`config.mk`:
```
export PLATFORM = asap7
export DESIGN_NAME = parser_rule_cfg_scheduler_flat
export DESIGN_NICKNAME = d
export VERILOG_FILES = /design/src/rtl/parser_rule_cfg_scheduler_if.sv /design/src/rtl/parser_rule_cfg_scheduler.sv /design/src/flat_wrapper.sv
export SDC_FILE = /design/constraint.sdc
export NUM_CORES = 1
export LEC_CHECK = 0
export BUFFER_PORTS_ARGS = -buffer_cell BUFx4_ASAP7_75t_R
export CAP_MARGIN = 20
export CELL_PAD_IN_SITES_DETAIL_PLACEMENT = 1
export CELL_PAD_IN_SITES_GLOBAL_PLACEMENT = 1
export CORE_MARGIN = 1
export CORE_UTILIZATION = 25
export CORNER = WC
export CTS_BUF_LIST = BUFx16f_ASAP7_75t_R
export CTS_CLUSTER_DIAMETER = 5
export CTS_CLUSTER_SIZE = 28
export DETAILED_ROUTE_END_ITERATION = 8
export PLACE_DENSITY_LB_ADDON = 0.1
export SYNTH_ARGS = -nofsm -noshare
export SYNTH_HDL_FRONTEND = slang
export SYNTH_SLANG_ARGS = --single-unit
export TNS_END_PERCENT = 1
```
`constraint.sdc`:
```
# times in ps, capacitances in fF
create_clock -name i_clk -period 670 [get_ports i_clk]
set_clock_uncertainty 10 [all_clocks]
set_input_delay 167.5 -clock i_clk [delete_from_list [all_inputs] [get_ports i_clk]]
set_output_delay 167.5 -clock i_clk [all_outputs]
set_load 1 [all_outputs]
```
`src/rtl/parser_rule_cfg_scheduler_if.sv`:
```
// Rule-write ingress and per-stage commit bus between the config front end,
// the scheduler and the parser stages.
interface parser_rule_cfg_scheduler_if #(
    parameter int NUM_STAGES = 4
);
    logic                  i_rule_wren;
    logic [31:0]           i_rule_addr;
    logic [31:0]           i_rule_wdata;
    logic [NUM_STAGES-1:0] i_stage_busy;
    logic [NUM_STAGES-1:0] o_stage_wren;
    logic [15:0]           o_stage_addr;
    logic [31:0]           o_stage_wdata;
    logic                  o_hold_req;
    logic                  o_cfg_pending;
    logic [15:0]           o_drop_cnt;
    logic                  o_overflow;

    modport master (
        output i_rule_wren, i_rule_addr, i_rule_wdata, i_stage_busy,
        input  o_stage_wren, o_stage_addr, o_stage_wdata, o_hold_req,
               o_cfg_pending, o_drop_cnt, o_overflow
    );

    modport slave (
        input  i_rule_wren, i_rule_addr, i_rule_wdata, i_stage_busy,
        output o_stage_wren, o_stage_addr, o_stage_wdata, o_hold_req,
               o_cfg_pending, o_drop_cnt, o_overflow
    );
endinterface

```
`src/rtl/parser_rule_cfg_scheduler.sv`:
```
// Buffers parser rule writes and commits each one to its stage only while that
// stage holds no PHV, requesting an upstream hold if the stage stays busy.
//
// state | meaning
// IDLE  | FIFO empty, nothing held
// LOAD  | head entry captured; validate stage index, clear wait timer
// WAIT  | waiting for the target stage to go idle; timer drives hold request
// WRITE | one-cycle strobe to the target stage; pops the next entry if present
module parser_rule_cfg_scheduler #(
    parameter int NUM_STAGES   = 4,
    parameter int FIFO_DEPTH   = 16,
    parameter int WAIT_TIMEOUT = 64
) (
    input logic                        i_clk,
    input logic                        i_rst_n,
    parser_rule_cfg_scheduler_if.slave bus
);
    localparam int PTR_W = (FIFO_DEPTH > 1) ? $clog2(FIFO_DEPTH) : 1;
    localparam int CNT_W = PTR_W + 1;
    localparam int TMR_W = $clog2(WAIT_TIMEOUT + 1);

    typedef enum logic [1:0] {IDLE, LOAD, WAIT, WRITE} state_t;

    typedef struct packed {
        logic [3:0]  stage;
        logic [15:0] offset;
        logic [31:0] data;
    } entry_t;

    entry_t                mem [FIFO_DEPTH];
    logic [PTR_W-1:0]      wr_ptr;
    logic [PTR_W-1:0]      rd_ptr;
    logic [CNT_W-1:0]      count;
    logic [CNT_W-1:0]      count_nxt;
    state_t                state;
    entry_t                held;
    logic [TMR_W-1:0]      timer;

    logic                  fifo_ne;
    logic                  push_ok;
    logic                  push_drop;
    logic                  pop;
    logic                  load_drop;
    logic                  goes_idle;
    logic [NUM_STAGES-1:0] stage_sel;
    logic [16:0]           drop_sum;
    logic                  unused_addr_bits;

    assign unused_addr_bits = ^bus.i_rule_addr[27:16];

    assign fifo_ne   = (count != '0);
    assign push_ok   = bus.i_rule_wren && (32'(count) < FIFO_DEPTH);
    assign push_drop = bus.i_rule_wren && !push_ok;
    // WRITE pops directly into LOAD so back-to-back commits take three cycles.
    assign pop       = fifo_ne && ((state == IDLE) || (state == WRITE));
    assign load_drop = (state == LOAD) && (32'(held.stage) >= NUM_STAGES);
    assign stage_sel = NUM_STAGES'(1) << held.stage;
    assign goes_idle = (((state == IDLE) || (state == WRITE)) && !fifo_ne) || load_drop;
    assign drop_sum  = {1'b0, bus.o_drop_cnt} + 17'(push_drop) + 17'(load_drop);

    always_comb begin
        count_nxt = count;
        if (push_ok && !pop) begin
            count_nxt = count + CNT_W'(1);
        end else if (!push_ok && pop) begin
            count_nxt = count - CNT_W'(1);
        end
    end

    always_ff @(posedge i_clk) begin
        if (push_ok) begin
            mem[wr_ptr] <= '{stage:  bus.i_rule_addr[31:28],
                             offset: bus.i_rule_addr[15:0],
                             data:   bus.i_rule_wdata};
        end
    end

    always_ff @(posedge i_clk or negedge i_rst_n) begin
        if (!i_rst_n) begin
            wr_ptr            <= '0;
            rd_ptr            <= '0;
            count             <= '0;
            bus.o_drop_cnt    <= '0;
            bus.o_overflow    <= 1'b0;
            bus.o_cfg_pending <= 1'b0;
        end else begin
            if (push_ok) begin
                wr_ptr <= wr_ptr + PTR_W'(1);
            end
            if (pop) begin
                rd_ptr <= rd_ptr + PTR_W'(1);
            end
            count <= count_nxt;
            if (push_drop) begin
                bus.o_overflow <= 1'b1;
            end
            bus.o_drop_cnt    <= drop_sum[16] ? 16'hFFFF : drop_sum[15:0];
            bus.o_cfg_pending <= (count_nxt != '0) || !goes_idle;
        end
    end

    always_ff @(posedge i_clk or negedge i_rst_n) begin
        if (!i_rst_n) begin
            state             <= IDLE;
            held              <= '0;
            timer             <= '0;
            bus.o_stage_wren  <= '0;
            bus.o_stage_addr  <= '0;
            bus.o_stage_wdata <= '0;
            bus.o_hold_req    <= 1'b0;
        end else begin
            case (state)
                IDLE: begin
                    if (fifo_ne) begin
                        held  <= mem[rd_ptr];
                        state <= LOAD;
                    end
                end
                LOAD: begin
                    if (load_drop) begin
                        state <= IDLE;
                    end else begin
                        timer <= '0;
                        state <= WAIT;
                    end
                end
                WAIT: begin
                    if ((bus.i_stage_busy & stage_sel) == '0) begin
                        bus.o_stage_wren  <= stage_sel;
                        bus.o_stage_addr  <= held.offset;
                        bus.o_stage_wdata <= held.data;
                        state             <= WRITE;
                    end else begin
                        if (32'(timer) < WAIT_TIMEOUT - 1) begin
                            timer <= timer + TMR_W'(1);
                        end
                        if (32'(timer) == WAIT_TIMEOUT - 1) begin
                            bus.o_hold_req <= 1'b1;
                        end
                    end
                end
                WRITE: begin
                    bus.o_stage_wren  <= '0;
                    bus.o_stage_addr  <= '0;
                    bus.o_stage_wdata <= '0;
                    bus.o_hold_req    <= 1'b0;
                    if (fifo_ne) begin
                        held  <= mem[rd_ptr];
                        state <= LOAD;
                    end else begin
                        state <= IDLE;
                    end
                end
                default: state <= IDLE;
            endcase
        end
    end
endmodule

```
`src/flat_wrapper.sv`:
```
// flat-port wrapper written by rule: the top's interface ports become plain ports
module parser_rule_cfg_scheduler_flat 
#(
    parameter int NUM_STAGES   = 4,
    parameter int FIFO_DEPTH   = 16,
    parameter int WAIT_TIMEOUT = 64
)
  (i_clk, i_rst_n, bus_i_rule_wren, bus_i_rule_addr, bus_i_rule_wdata, bus_i_stage_busy, bus_o_stage_wren, bus_o_stage_addr, bus_o_stage_wdata, bus_o_hold_req, bus_o_cfg_pending, bus_o_drop_cnt, bus_o_overflow);
  parser_rule_cfg_scheduler_if #(.NUM_STAGES(NUM_STAGES)) bus_i ();
  input logic i_clk;
  input logic i_rst_n;
  input wire logic [$bits(bus_i.i_rule_wren)-1:0] bus_i_rule_wren;
  input wire logic [$bits(bus_i.i_rule_addr)-1:0] bus_i_rule_addr;
  input wire logic [$bits(bus_i.i_rule_wdata)-1:0] bus_i_rule_wdata;
  input wire logic [$bits(bus_i.i_stage_busy)-1:0] bus_i_stage_busy;
  output wire logic [$bits(bus_i.o_stage_wren)-1:0] bus_o_stage_wren;
  output wire logic [$bits(bus_i.o_stage_addr)-1:0] bus_o_stage_addr;
  output wire logic [$bits(bus_i.o_stage_wdata)-1:0] bus_o_stage_wdata;
  output wire logic [$bits(bus_i.o_hold_req)-1:0] bus_o_hold_req;
  output wire logic [$bits(bus_i.o_cfg_pending)-1:0] bus_o_cfg_pending;
  output wire logic [$bits(bus_i.o_drop_cnt)-1:0] bus_o_drop_cnt;
  output wire logic [$bits(bus_i.o_overflow)-1:0] bus_o_overflow;
  assign bus_i.i_rule_wren = bus_i_rule_wren;
  assign bus_i.i_rule_addr = bus_i_rule_addr;
  assign bus_i.i_rule_wdata = bus_i_rule_wdata;
  assign bus_i.i_stage_busy = bus_i_stage_busy;
  assign bus_o_stage_wren = bus_i.o_stage_wren;
  assign bus_o_stage_addr = bus_i.o_stage_addr;
  assign bus_o_stage_wdata = bus_i.o_stage_wdata;
  assign bus_o_hold_req = bus_i.o_hold_req;
  assign bus_o_cfg_pending = bus_i.o_cfg_pending;
  assign bus_o_drop_cnt = bus_i.o_drop_cnt;
  assign bus_o_overflow = bus_i.o_overflow;
  parser_rule_cfg_scheduler #(.NUM_STAGES(NUM_STAGES), .FIFO_DEPTH(FIFO_DEPTH), .WAIT_TIMEOUT(WAIT_TIMEOUT)) u_core (.i_clk(i_clk), .i_rst_n(i_rst_n), .bus(bus_i));
endmodule
```
==> results of run 1 <==
## stage by stage
| step | std cells | instance area (µm²) | utilization (%) |
|---|---|---|---|
| 4_1_cts | 5796 | 744 | 29.4 |
| 3_5_place_dp | 5416 | 657 | 26.0 |
| 5_1_grt | 5796 | 744 | 29.4 |
| 2_1_floorplan | 4983 | 641 | - |
| 6_report | 5796 | 744 | 29.4 |
| 3_3_place_gp | 5416 | 657 | 26.0 |
## Yosys cell counts, drive strengths merged (4+ instances only)
library cell | count | area share (%)
OA211 | 213 | 3.9
NOR2 | 844 | 12
BUF | 425 | 5.1
OR5 | 5 | 0.094
OR2 | 8 | 0.11
INV | 357 | 2.5
NAND2 | 632 | 8.7
OAI22 | 52 | 1.2
OAI21 | 7 | 0.13
OR4 | 6 | 0.10
AND5 | 4 | 0.073
AO22 | 4 | 0.083
XNOR2 | 12 | 0.30
AND2 | 25 | 0.36
OR3 | 120 | 1.7
AND3 | 15 | 0.21
AO33 | 102 | 2.3
AO32 | 54 | 0.99
AND4 | 7 | 0.11
AO21 | 901 | 12
DFFHQN | 832 | 38
OA21 | 58 | 0.93
DFFASRHQN | 145 | 8.7
## worst max path at each step
stage / startpoint / endpoint / slack (ps) / cells after the start
after floorplan: u_core.held[51] / u_core.bus.o_drop_cnt[11] / 44 / 9
after global placement: u_core.held[51] / u_core.bus.o_drop_cnt[11] / 13 / 8
after detailed placement: u_core.held[51] / u_core.bus.o_drop_cnt[11] / 15 / 8
after CTS: u_core.held[51] / u_core.bus.o_drop_cnt[11] / 31 / 8
after global routing: u_core.held[50] / u_core.bus.o_drop_cnt[11] / 18 / 8
final: u_core.held[51] / u_core.bus.o_drop_cnt[11] / 48 / 8
## kinds of logic (layout without fill, tap and decap cells)
| group | after synthesis | after routing | share of synthesized area (%) |
|---|---|---|---|
| adders and majority gates | 1 | 1 | 0.0321 |
| and+or+nand+nor | 1666 | 1666 | 23.0 |
| xor gates and xnor gates | 14 | 14 | 0.354 |
| DFF | 977 | 977 | 46.9 |
| other | 1 | 145 | 0.00689 |
| buffers and inverters | 782 | 1035 | 7.54 |
| AOI/OAI and AO/OA | 1398 | 1398 | 22.2 |
## state kept, by name, summed over array words and instances (netlist names)
name / count
u_core.rd_ptr: 4
u_core.mem: 832
u_core.state: 2
u_core.bus.o_drop_cnt: 16
u_core.bus.o_cfg_pending: 1
u_core.bus.o_hold_req: 1
u_core.bus.o_stage_wren: 4
u_core.bus.o_overflow: 1
u_core.count: 5
u_core.wr_ptr: 4
u_core.bus.o_stage_addr: 16
u_core.held: 52
u_core.timer: 7
u_core.bus.o_stage_wdata: 32
## layout make-up
class / instances / area share, %
flip-flops and latches: 977 / 40.0
inverters: 357 / 2.12
clock buffers: 227 / 9.79
repair buffers: 298 / 4.23
tie cells: 145 / 0.853
multi-input cells: 3079 / 38.9
clock inverters: 153 / 1.87
well taps: 560 / 2.20
## power by group through the flow
stage	logic [mW]	clock network [mW]	registers [mW]
final	3.07	2.74	3.09
after global routing	3.27	2.85	3.14
after CTS	3.11	2.78	3.10
after detailed placement	3.10	0	3.13
after global placement	3.09	0	3.13
after floorplan	2.61	0	3.05
## timing repair
| item | in CTS | in global routing |
|---|---|---|
| setup endpoints to repair | 1 | 0 |
| resized for setup | 1 | 0 |
| setup buffers | 0 | 0 |
## metal layers
metal	global-route usage, %	up-vias
M1	-	16477
M6	0	0
M5	1.69	0
M4	1.66	377
M2	19.5	24621
M7	0	-
M3	15.2	1182
==> impl_results.md, run 1 <==
- Reg2reg path depth: 8
- Area growth from synthesis to layout: 17.1%
- Sw Ratio: a little under a third
- Share of cells above drive strength 1: between 20% and 30%
- Synth Flop Type: DFFHQNx1
- Initial Util: about 25%
- PnR worst setup slack: slightly below 50 ps
- Routed WL: 18.1 mm
- Register area share after synthesis: a little under half
- Filler cell count: 12,850
- WP data arrival: ~740 ps
- CTS Hold Bufs: 0
- Diode count: 0
- DR DRC count: 0
- Routability cong.: about 0.53
- Die area: about 2700 µm²
- # rows: 186
- Data required, critical path: 788 ps
- Period utilization: 92.8%
- Initial DRC count: approximately 940
- Switch Pwr: around 2.8 mW
- M3 wire len: 8.37 mm
- Critical Path Max Stage Delay: 103 ps
- Setup TNS: 0 ps
- Cell variety after synth: 37
- Combinational power share: 34.4%
- CTS tree: done
- Fin. max-slew vios: 0
- Commonest non-fill, non-tap cell in the layout: AO21x1
- Gr ovfl total: 0
- CP max-delay cell: OR5x2
- Class of the worst hold path: primary input to async pin
- Power, Total: 8.90 mW
- Flops & latches, synth: ~980
- Max FO, Critical Path: 6
- Crit Path Class: register to register
- H-tree levels: 4
- CP endpoint kind: register
- Ys async rst share: between 10% and 20%
- CTS clock-pin slew for the worst setup and hold paths: around 14 ps
- WL M2: 8.44 mm
- Vias per cell: 7.36
- Post-Place Worst Slack: around 15 ps
- LEAKAGE: between 8000 and 9000 nW
- Status: complete, no violations
- CP bufs+invs: 0
- TritonRoute pass-1 iters: 4
- First-pass GRT wire length: approximately 26 mm
- Max_slew headroom: between 20% and 30%
- Vias in the first global route: 39,814
- Final ANT Viol Nets: 0
- Worst slew pin tran: roughly 240 ps
- Die width: 52.4 µm
- CTS root buffer: BUFx16f
- FF-to-FF End: u_core.bus.o_drop_cnt[11]
- Clk sinks: 977
- # IOs: around 140
- Worst-Skew Late Latency: about 150 ps
- Cell Chain, Critical Path: NAND2x1 > AND3x2 > FAx1 > OR5x2 > OR4x2 > OR4x1 > OR3x1 > AND2x4
- Nets: about 5,100
- Reg2reg start: u_core.held[51]
- WL/cell: roughly 3.1 µm
- CTS Buf Count: around 200
- Top delay family on crit path: simple AND/OR/NAND/NOR gates
- Syn_area_per_cell: roughly 0.13 µm²
- GRT Util Overall: under 10%
- RSZ-0062 raised after global routing: false
- Die H: approximately 52 µm
- Final hold vios: 0
- Post-route minimum period: 622 ps
- YS warnings: 1
- CTS Buffer Depth: 3
- P_int: 6.07 mW
- Cells after Synth: between 4,000 and 5,000
- Post-synthesis cell area: approximately 640 µm²
- Highest routed layer: M5
- Peak supply drop: 3620 µV
- Core footprint: ~2500 µm²
- Clk pwr share: between 30% and 40%
- R2R Setup Slk: around 48 ps
- Routed via count: around 43,000
- Power Density: 12,000 nW/µm²
- Final setup fails: 0
- Maximum clock rate: 1610 MHz
- Sequential cell area: approximately 300 µm²
- Largest net degree at the start of global routing: between 70 and 80
- # port buffers: between 100 and 150
- MaxCap Viol Count: 0
- DPL Wire Length: 11.0 mm
- Area of the multi-input gates: 290 µm²
- Most frequent cells in the layout: 901 x AO21x1, 844 x NOR2x1, 832 x DFFHQNx1
- Routed M4 length: a little under 800 µm
- Crit path launch type: register
- Worst hold slack: about 23 ps
- Seq pwr share: 34.8%
Power figures use the tool's default switching activity.
==> inputs of run 2 (changes only) <==
- clock period: 670 -> 565 ps (I/O delays scaled with it)
==> impl_results.md, run 2 (same netlist as run 1, synthesis figures left out) <==
- Power, Total: 10.7 mW (was 8.90 mW)
- TritonRoute pass-1 iters: 4 (unchanged)
- CTS Buffer Depth: 3 (unchanged)
- Cell Chain, Critical Path: NAND2x1 > AND3x4 > FAx1 > OR5x2 > OR4x2 > OR4x1 > OR3x1 > AND2x4 (was NAND2x1 > AND3x2 > FAx1 > OR5x2 > OR4x2 > OR4x1 > OR3x1 > AND2x4)
- WP data arrival: 716 ps (was 740 ps)
- GRT Util Overall: 7.79% (was 7.80%)
- Post-Place Worst Slack: -54.1 ps (was 15.5 ps)
- Die width: 52.4 µm (unchanged)
- Share of cells above drive strength 1: 22.4% (was 20.6%)
- Largest register FFs: 832 (unchanged)
- Max_slew headroom: 41.4% (was 23.9%)
- M3 wire len: 8.41 mm (was 8.37 mm)
- CP max-delay cell: OR5x2 (unchanged)
- Area growth from synthesis to layout: 19.5% (was 17.1%)
- Setup TNS: -131 ps (was 0 ps)
- Initial Util: 25.1% (unchanged)
- Failing checks: setup timing
- M3 track demand over resource: 15.3% (was 15.2%)
- CP endpoint kind: register (unchanged)
- Nets: 5,261 (was 5,131)
- Die H: 52.4 µm (unchanged)
- Maximum clock rate: 1680 MHz (was 1610 MHz)
- Power Density: 14,000 nW/µm² (was 12,000 nW/µm²)
- # rows: 186 (unchanged)
- Area of the multi-input gates: 290 µm² (about the same)
- Fin. max-slew vios: 0 (unchanged)
- Data required, critical path: 688 ps (was 788 ps)
- GRT busiest layer: M2 (unchanged)
- Routed via count: 43,032 (was 42,657)
- # port buffers: 129 (unchanged)
- Clk sinks: 977 (unchanged)
- Core footprint: 2530 µm² (unchanged)
- Layout Cell Area excl Fill: 759 µm² (was 744 µm²)
- WL/cell: 3.05 µm (was 3.12 µm)
- Largest registers: u_core.mem (832), u_core.held (52), u_core.bus.o_stage_wdata (32) (unchanged)
- DR DRC count: 0 (unchanged)
- CTS clock-pin slew for the worst setup and hold paths: 14 ps (about the same)
- Routed M4 length: 770 µm (was 793 µm)
- CTS Buf Count: 203 (was 201)
- MaxCap Viol Count: 0 (unchanged)
- Commonest non-fill, non-tap cell in the layout: AO21x1 (unchanged)
- H-tree levels: 4 (unchanged)
- GR Util M2: 19.4% (was 19.5%)
- Routability cong.: 0.530 (was 0.528)
- Placed cells: 5,541 (was 5,416)
- Final hold vios: 0 (unchanged)
- Period utilization: 105% (was 92.8%)
- Final setup fails: 9 (was 0)
- Placement Cell Area: 671 µm² (was 657 µm²)
- DPL Wire Length: 11.6 mm (was 11.0 mm)
- Final ANT Viol Nets: 0 (unchanged)
- Gr ovfl total: 0 (unchanged)
- PnR worst setup slack: -28.7 ps (was 48.5 ps)
- Most frequent cells in the layout: 901 x AO21x1, 844 x NOR2x1, 832 x DFFHQNx1 (unchanged)
- Crit Path Class: register to register (unchanged)
- Status: complete, but fails checks (was complete, no violations)
- Top reg by flops: u_core.mem (unchanged)
- Peak supply drop: 3940 µV (was 3620 µV)
- First-pass GRT wire length: 25.8 mm (about the same)
- Initial DRC count: 980 (was 939)
- Die area: 2750 µm² (unchanged)
- Vias per cell: 7.26 (was 7.36)
- CTS tree: done (unchanged)
- CTS root buffer: BUFx16f (unchanged)
- Routed WL: 18.1 mm (about the same)
- Worst-Skew Late Latency: 155 ps (was 153 ps)
- Fin cells: 5,929 (was 5,796)
- Max FO, Critical Path: 4 (was 6)
- Diode count: 0 (unchanged)
- WL M2: 8.45 mm (was 8.44 mm)
- Largest net degree at the start of global routing: 55 (was 73)
- Crit path launch type: register (unchanged)
- Vias in the first global route: 40,334 (was 39,814)
- Sequential cell area: 298 µm² (unchanged)
- Worst slew pin tran: 188 ps (was 244 ps)
- LEAKAGE: 8840 nW (was 8390 nW)
- Filler cell count: 12,851 (was 12,850)
- # IOs: 142 (unchanged)
- RSZ-0062 raised after global routing: true (was false)
- Post-route minimum period: 594 ps (was 622 ps)
- Critical Path Max Stage Delay: 95 ps (was 103 ps)
- M4 Usage GRT: 1.68% (was 1.66%)
- Class of the worst hold path: primary input to async pin (unchanged)
-- run 2: cell count changes in the layout (fill, tap and decap cells not counted), moves of 3 or more --
| cell | delta |
|---|---|
| INVx5 | -3 |
| CKINVDCx20 | +5 |
| BUFx2 | +44 |
| BUFx3 | +21 |
| CKINVDCx16 | +3 |
| BUFx5 | -11 |
| INVx1 | +10 |
| INVx3 | +6 |
| INVx8 | -6 |
| BUFx6f | +74 |
| BUFx16f | -5 |
| INVx2 | +3 |
| INVx6 | -4 |
-- run 2: metal layers --
metal | vias up | share of wire (%)
M1 | 16740 | -
M2 | 24803 | 47
M3 | 1111 | 46
M4 | 378 | 4.3
M5 | 0 | 2.5
M6 | 0 | 0
M7 | - | 0
-- run 2: worst max-delay path: cells and delay by family, from the launching register on --
family                   cells  cell delay [ps]
adder cells (fa/ha/maj)      1               54
flip-flops                   1               94
AND/OR/NAND/NOR              7              414
-- run 2: layout make-up --
class	count	area share [%]
Sequential cell	977	39.2
Clock buffer	222	9.38
Clock inverter	163	2.12
Inverter	357	2.08
Tap cell	560	2.15
Tie cell	145	0.836
Timing Repair Buffer	426	6.06
Multi-Input combinational cell	3079	38.2
-- run 2: timing repair --
action	CTS	global route
setup endpoints to repair	16	15
endpoints found under the hold margin	37	0
gates cloned	0	0
hold buffers	1	0
gates resized for setup	3	0
setup buffers	2	1
pin swaps	12	7
-- run 2: worst paths after layout --
kind,start,slack (ps),endpoint,cells after the start
worst min register to register,u_core.held[21],62,u_core.bus.o_stage_wdata[21],1
min in group i_clk,bus_i_rule_addr[28],45,u_core.mem[3][48],2
max in group asynchronous,i_rst_n,332,u_core.state[0],3
worst max-delay path,u_core.held[50],-29,u_core.bus.o_drop_cnt[11],8
worst max register to register,u_core.held[50],-29,u_core.bus.o_drop_cnt[11],8
worst min-delay path,i_rst_n,19,u_core.bus.o_drop_cnt[12],2
-- run 2: through the flow --
step | util (%) | hold WS (ps)
2_1_floorplan | - | 70.4
3_3_place_gp | 26.6 | 72.9
3_5_place_dp | 26.6 | 74.3
4_1_cts | 30.0 | 0.370
5_1_grt | 30.0 | 4.39
6_report | 30.0 | 19.1
-- run 2: where the power goes --
part	switching [mW]	leakage, nW	total [mW]	internal, mW
Combinational	1.72	4030	3.74	2.01
Sequential	0.620	3040	3.66	3.04
Clock	1.06	1770	3.25	2.19
Total	3.40	8840	10.7	7.24
==> inputs of run 3 (changes only) <==
- CELL_PAD_IN_SITES_DETAIL_PLACEMENT: 1 -> 0
- CELL_PAD_IN_SITES_GLOBAL_PLACEMENT: 1 -> 2
- SETUP_SLACK_MARGIN: not set -> 15.0
==> impl_results.md, run 3 (same netlist as run 1, synthesis figures left out) <==
- Max FO, Critical Path: 5 (was 4)
- CP endpoint kind: register (unchanged)
- H-tree levels: 4 (unchanged)
- Crit path launch type: register (unchanged)
- CTS Buffer Depth: 3 (unchanged)
- Vias in the first global route: 39,053 (was 40,334)
- Final ANT Viol Nets: 0 (unchanged)
- Crit Path Class: register to register (unchanged)
- DPL Wire Length: 11.6 mm (about the same)
- # rows: 186 (unchanged)
- Post-Place Worst Slack: -55.1 ps (was -54.1 ps)
- Filler cell count: 11,636 (was 12,851)
- Routed via count: 43,255 (was 43,032)
- Top reg by flops: u_core.mem (unchanged)
- Max_slew headroom: 33.1% (was 41.4%)
- CTS clock-pin slew for the worst setup and hold paths: 14 ps (about the same)
- LEAKAGE: 8830 nW (was 8840 nW)
- Worst slew pin tran: 214 ps (was 188 ps)
- Largest net degree at the start of global routing: 57 (was 55)
- CP max-delay cell: OR5x2 (unchanged)
- PnR worst setup slack: -12.4 ps (was -28.7 ps)
- Layout Cell Area excl Fill: 759 µm² (about the same)
- Power Density: 14,100 nW/µm² (was 14,000 nW/µm²)
- Largest registers: u_core.mem (832), u_core.held (52), u_core.bus.o_stage_wdata (32) (unchanged)
- Setup TNS: -47.8 ps (was -131 ps)
- Die width: 52.4 µm (unchanged)
- Critical Path Max Stage Delay: 95 ps (about the same)
- Final hold vios: 0 (unchanged)
- Top delay family on crit path: simple AND/OR/NAND/NOR gates (unchanged)
- TritonRoute pass-1 iters: 4 (unchanged)
- WP data arrival: 668 ps (was 716 ps)
- Period utilization: 102% (was 105%)
- Largest register FFs: 832 (unchanged)
- WL/cell: 3.08 µm (was 3.05 µm)
- Routed WL: 18.2 mm (was 18.1 mm)
- Area growth from synthesis to layout: 19.5% (about the same)
- Die area: 2750 µm² (unchanged)
- CTS root buffer: BUFx16f (unchanged)
- Share of cells above drive strength 1: 22.4% (about the same)
- Worst hold slack: 41.8 ps (was 19.1 ps)
- DR DRC count: 0 (unchanged)
- Initial DRC count: 943 (was 980)
- Fin. max-slew vios: 0 (unchanged)
- Most used cell, CP: NAND2x1
- CP bufs+invs: 0 (unchanged)
- Failing checks: setup timing (unchanged)
- Class of the worst hold path: primary input to async pin (unchanged)
- Clk sinks: 977 (unchanged)
- Post-route minimum period: 577 ps (was 594 ps)
- Peak supply drop: 4880 µV (was 3940 µV)
- Commonest non-fill, non-tap cell in the layout: AO21x1 (unchanged)
- Gr ovfl total: 0 (unchanged)
- Routability cong.: 0.532 (was 0.530)
- MaxCap Viol Count: 0 (unchanged)
- Die H: 52.4 µm (unchanged)
- Worst-Skew Late Latency: 152 ps (was 155 ps)
- Cell Chain, Critical Path: NAND2x1 > AND3x4 > FAx1 > OR5x2 > OR4x2 > OR2x2 > OR3x1 > NAND2x1 (was NAND2x1 > AND3x4 > FAx1 > OR5x2 > OR4x2 > OR4x1 > OR3x1 > AND2x4)
- First-pass GRT wire length: 25.7 mm (was 25.8 mm)
- Diode count: 0 (unchanged)
- Core footprint: 2530 µm² (unchanged)
- Maximum clock rate: 1730 MHz (was 1680 MHz)
- Placement Cell Area: 669 µm² (was 671 µm²)
- Initial Util: 25.1% (unchanged)
- GRT Util Overall: 7.83% (was 7.79%)
- CTS Buf Count: 208 (was 203)
- RSZ-0062 raised after global routing: true (unchanged)
- Final setup fails: 13 (was 9)
- Data required, critical path: 656 ps (was 688 ps)
- # IOs: 142 (unchanged)
- Most frequent cells in the layout: 901 x AO21x1, 843 x NOR2x1, 832 x DFFHQNx1 (was 901 x AO21x1, 844 x NOR2x1, 832 x DFFHQNx1)
- Vias per cell: 7.31 (was 7.26)
- Status: complete, but fails checks (unchanged)
- # port buffers: 129 (unchanged)
- CTS tree: done (unchanged)
- Nets: 5,248 (was 5,261)
==> run 3: changes by cell type in the layout (fill, tap and decap cells not counted), sizes merged <==
cell,previous run,this run
CKINVDC,15,5
INV,505,512
BUF,648,643
==> run 3: stage by stage <==
stage / total power [mW] / util [%] / instances
2_1_floorplan: 6.72 / - / 4983
3_3_place_gp: 7.48 / 26.5 / 5521
3_5_place_dp: 7.48 / 26.5 / 5521
4_1_cts: 10.8 / 30.0 / 5921
5_1_grt: 11.2 / 30.0 / 5921
6_report: 10.7 / 30.0 / 5921
==> run 3: worst paths after layout <==
check / startpoint / endpoint / slack, ps / depth (start not counted)
max in group asynchronous: i_rst_n / u_core.held[46] / 348 / 4
worst max register to register: u_core.held[51] / u_core.bus.o_drop_cnt[15] / -12 / 8
worst max-delay path: u_core.held[51] / u_core.bus.o_drop_cnt[15] / -12 / 8
min in group i_clk: bus_i_rule_addr[3] / u_core.mem[6][35] / 49 / 2
worst min-delay path: i_rst_n / u_core.held[10] / 42 / 3
worst min register to register: u_core.held[18] / u_core.bus.o_stage_wdata[18] / 63 / 1
==> run 3: where the power goes <==
part	switching, mW	total, mW	internal (mW)
registers	0.626	3.67	3.04
clock network	1.01	3.29	2.28
logic	1.74	3.78	2.04
==> run 3: timing repair <==
action                                 4_1_cts  5_1_grt
setup buffers                                2        0
endpoints found under the hold margin       26        0
gates resized for setup                     30       21
hold buffers                                 3        0
setup endpoints to repair                   29       61
pin swaps                                   28       12
==> run 3: worst min-delay path: cells and delay by family <==
kind                   cells  cell delay [ps]
buffers and inverters      3               86
==> run 3: metal layers <==
layer  GRT usage (%)  wire length (µm)
M7                 0                 0
M6                 0                 0
M5              1.63               487
M4              1.72               847
M3              15.2              8420
M2              19.6              8480
==> run 3: cell type report <==
class                      count  area (µm²)  share of cell area (%)
inverter                     357        15.8                    2.08
multi-input combinational   3079         291                    38.3
tie                          145        6.34                   0.835
sequential                   977         298                    39.2
tap                          560        16.3                    2.15
clock buffer                 235        75.4                    9.93
timing repair buffer         408        45.5                    6.00
clock inverter               160        11.5                    1.52
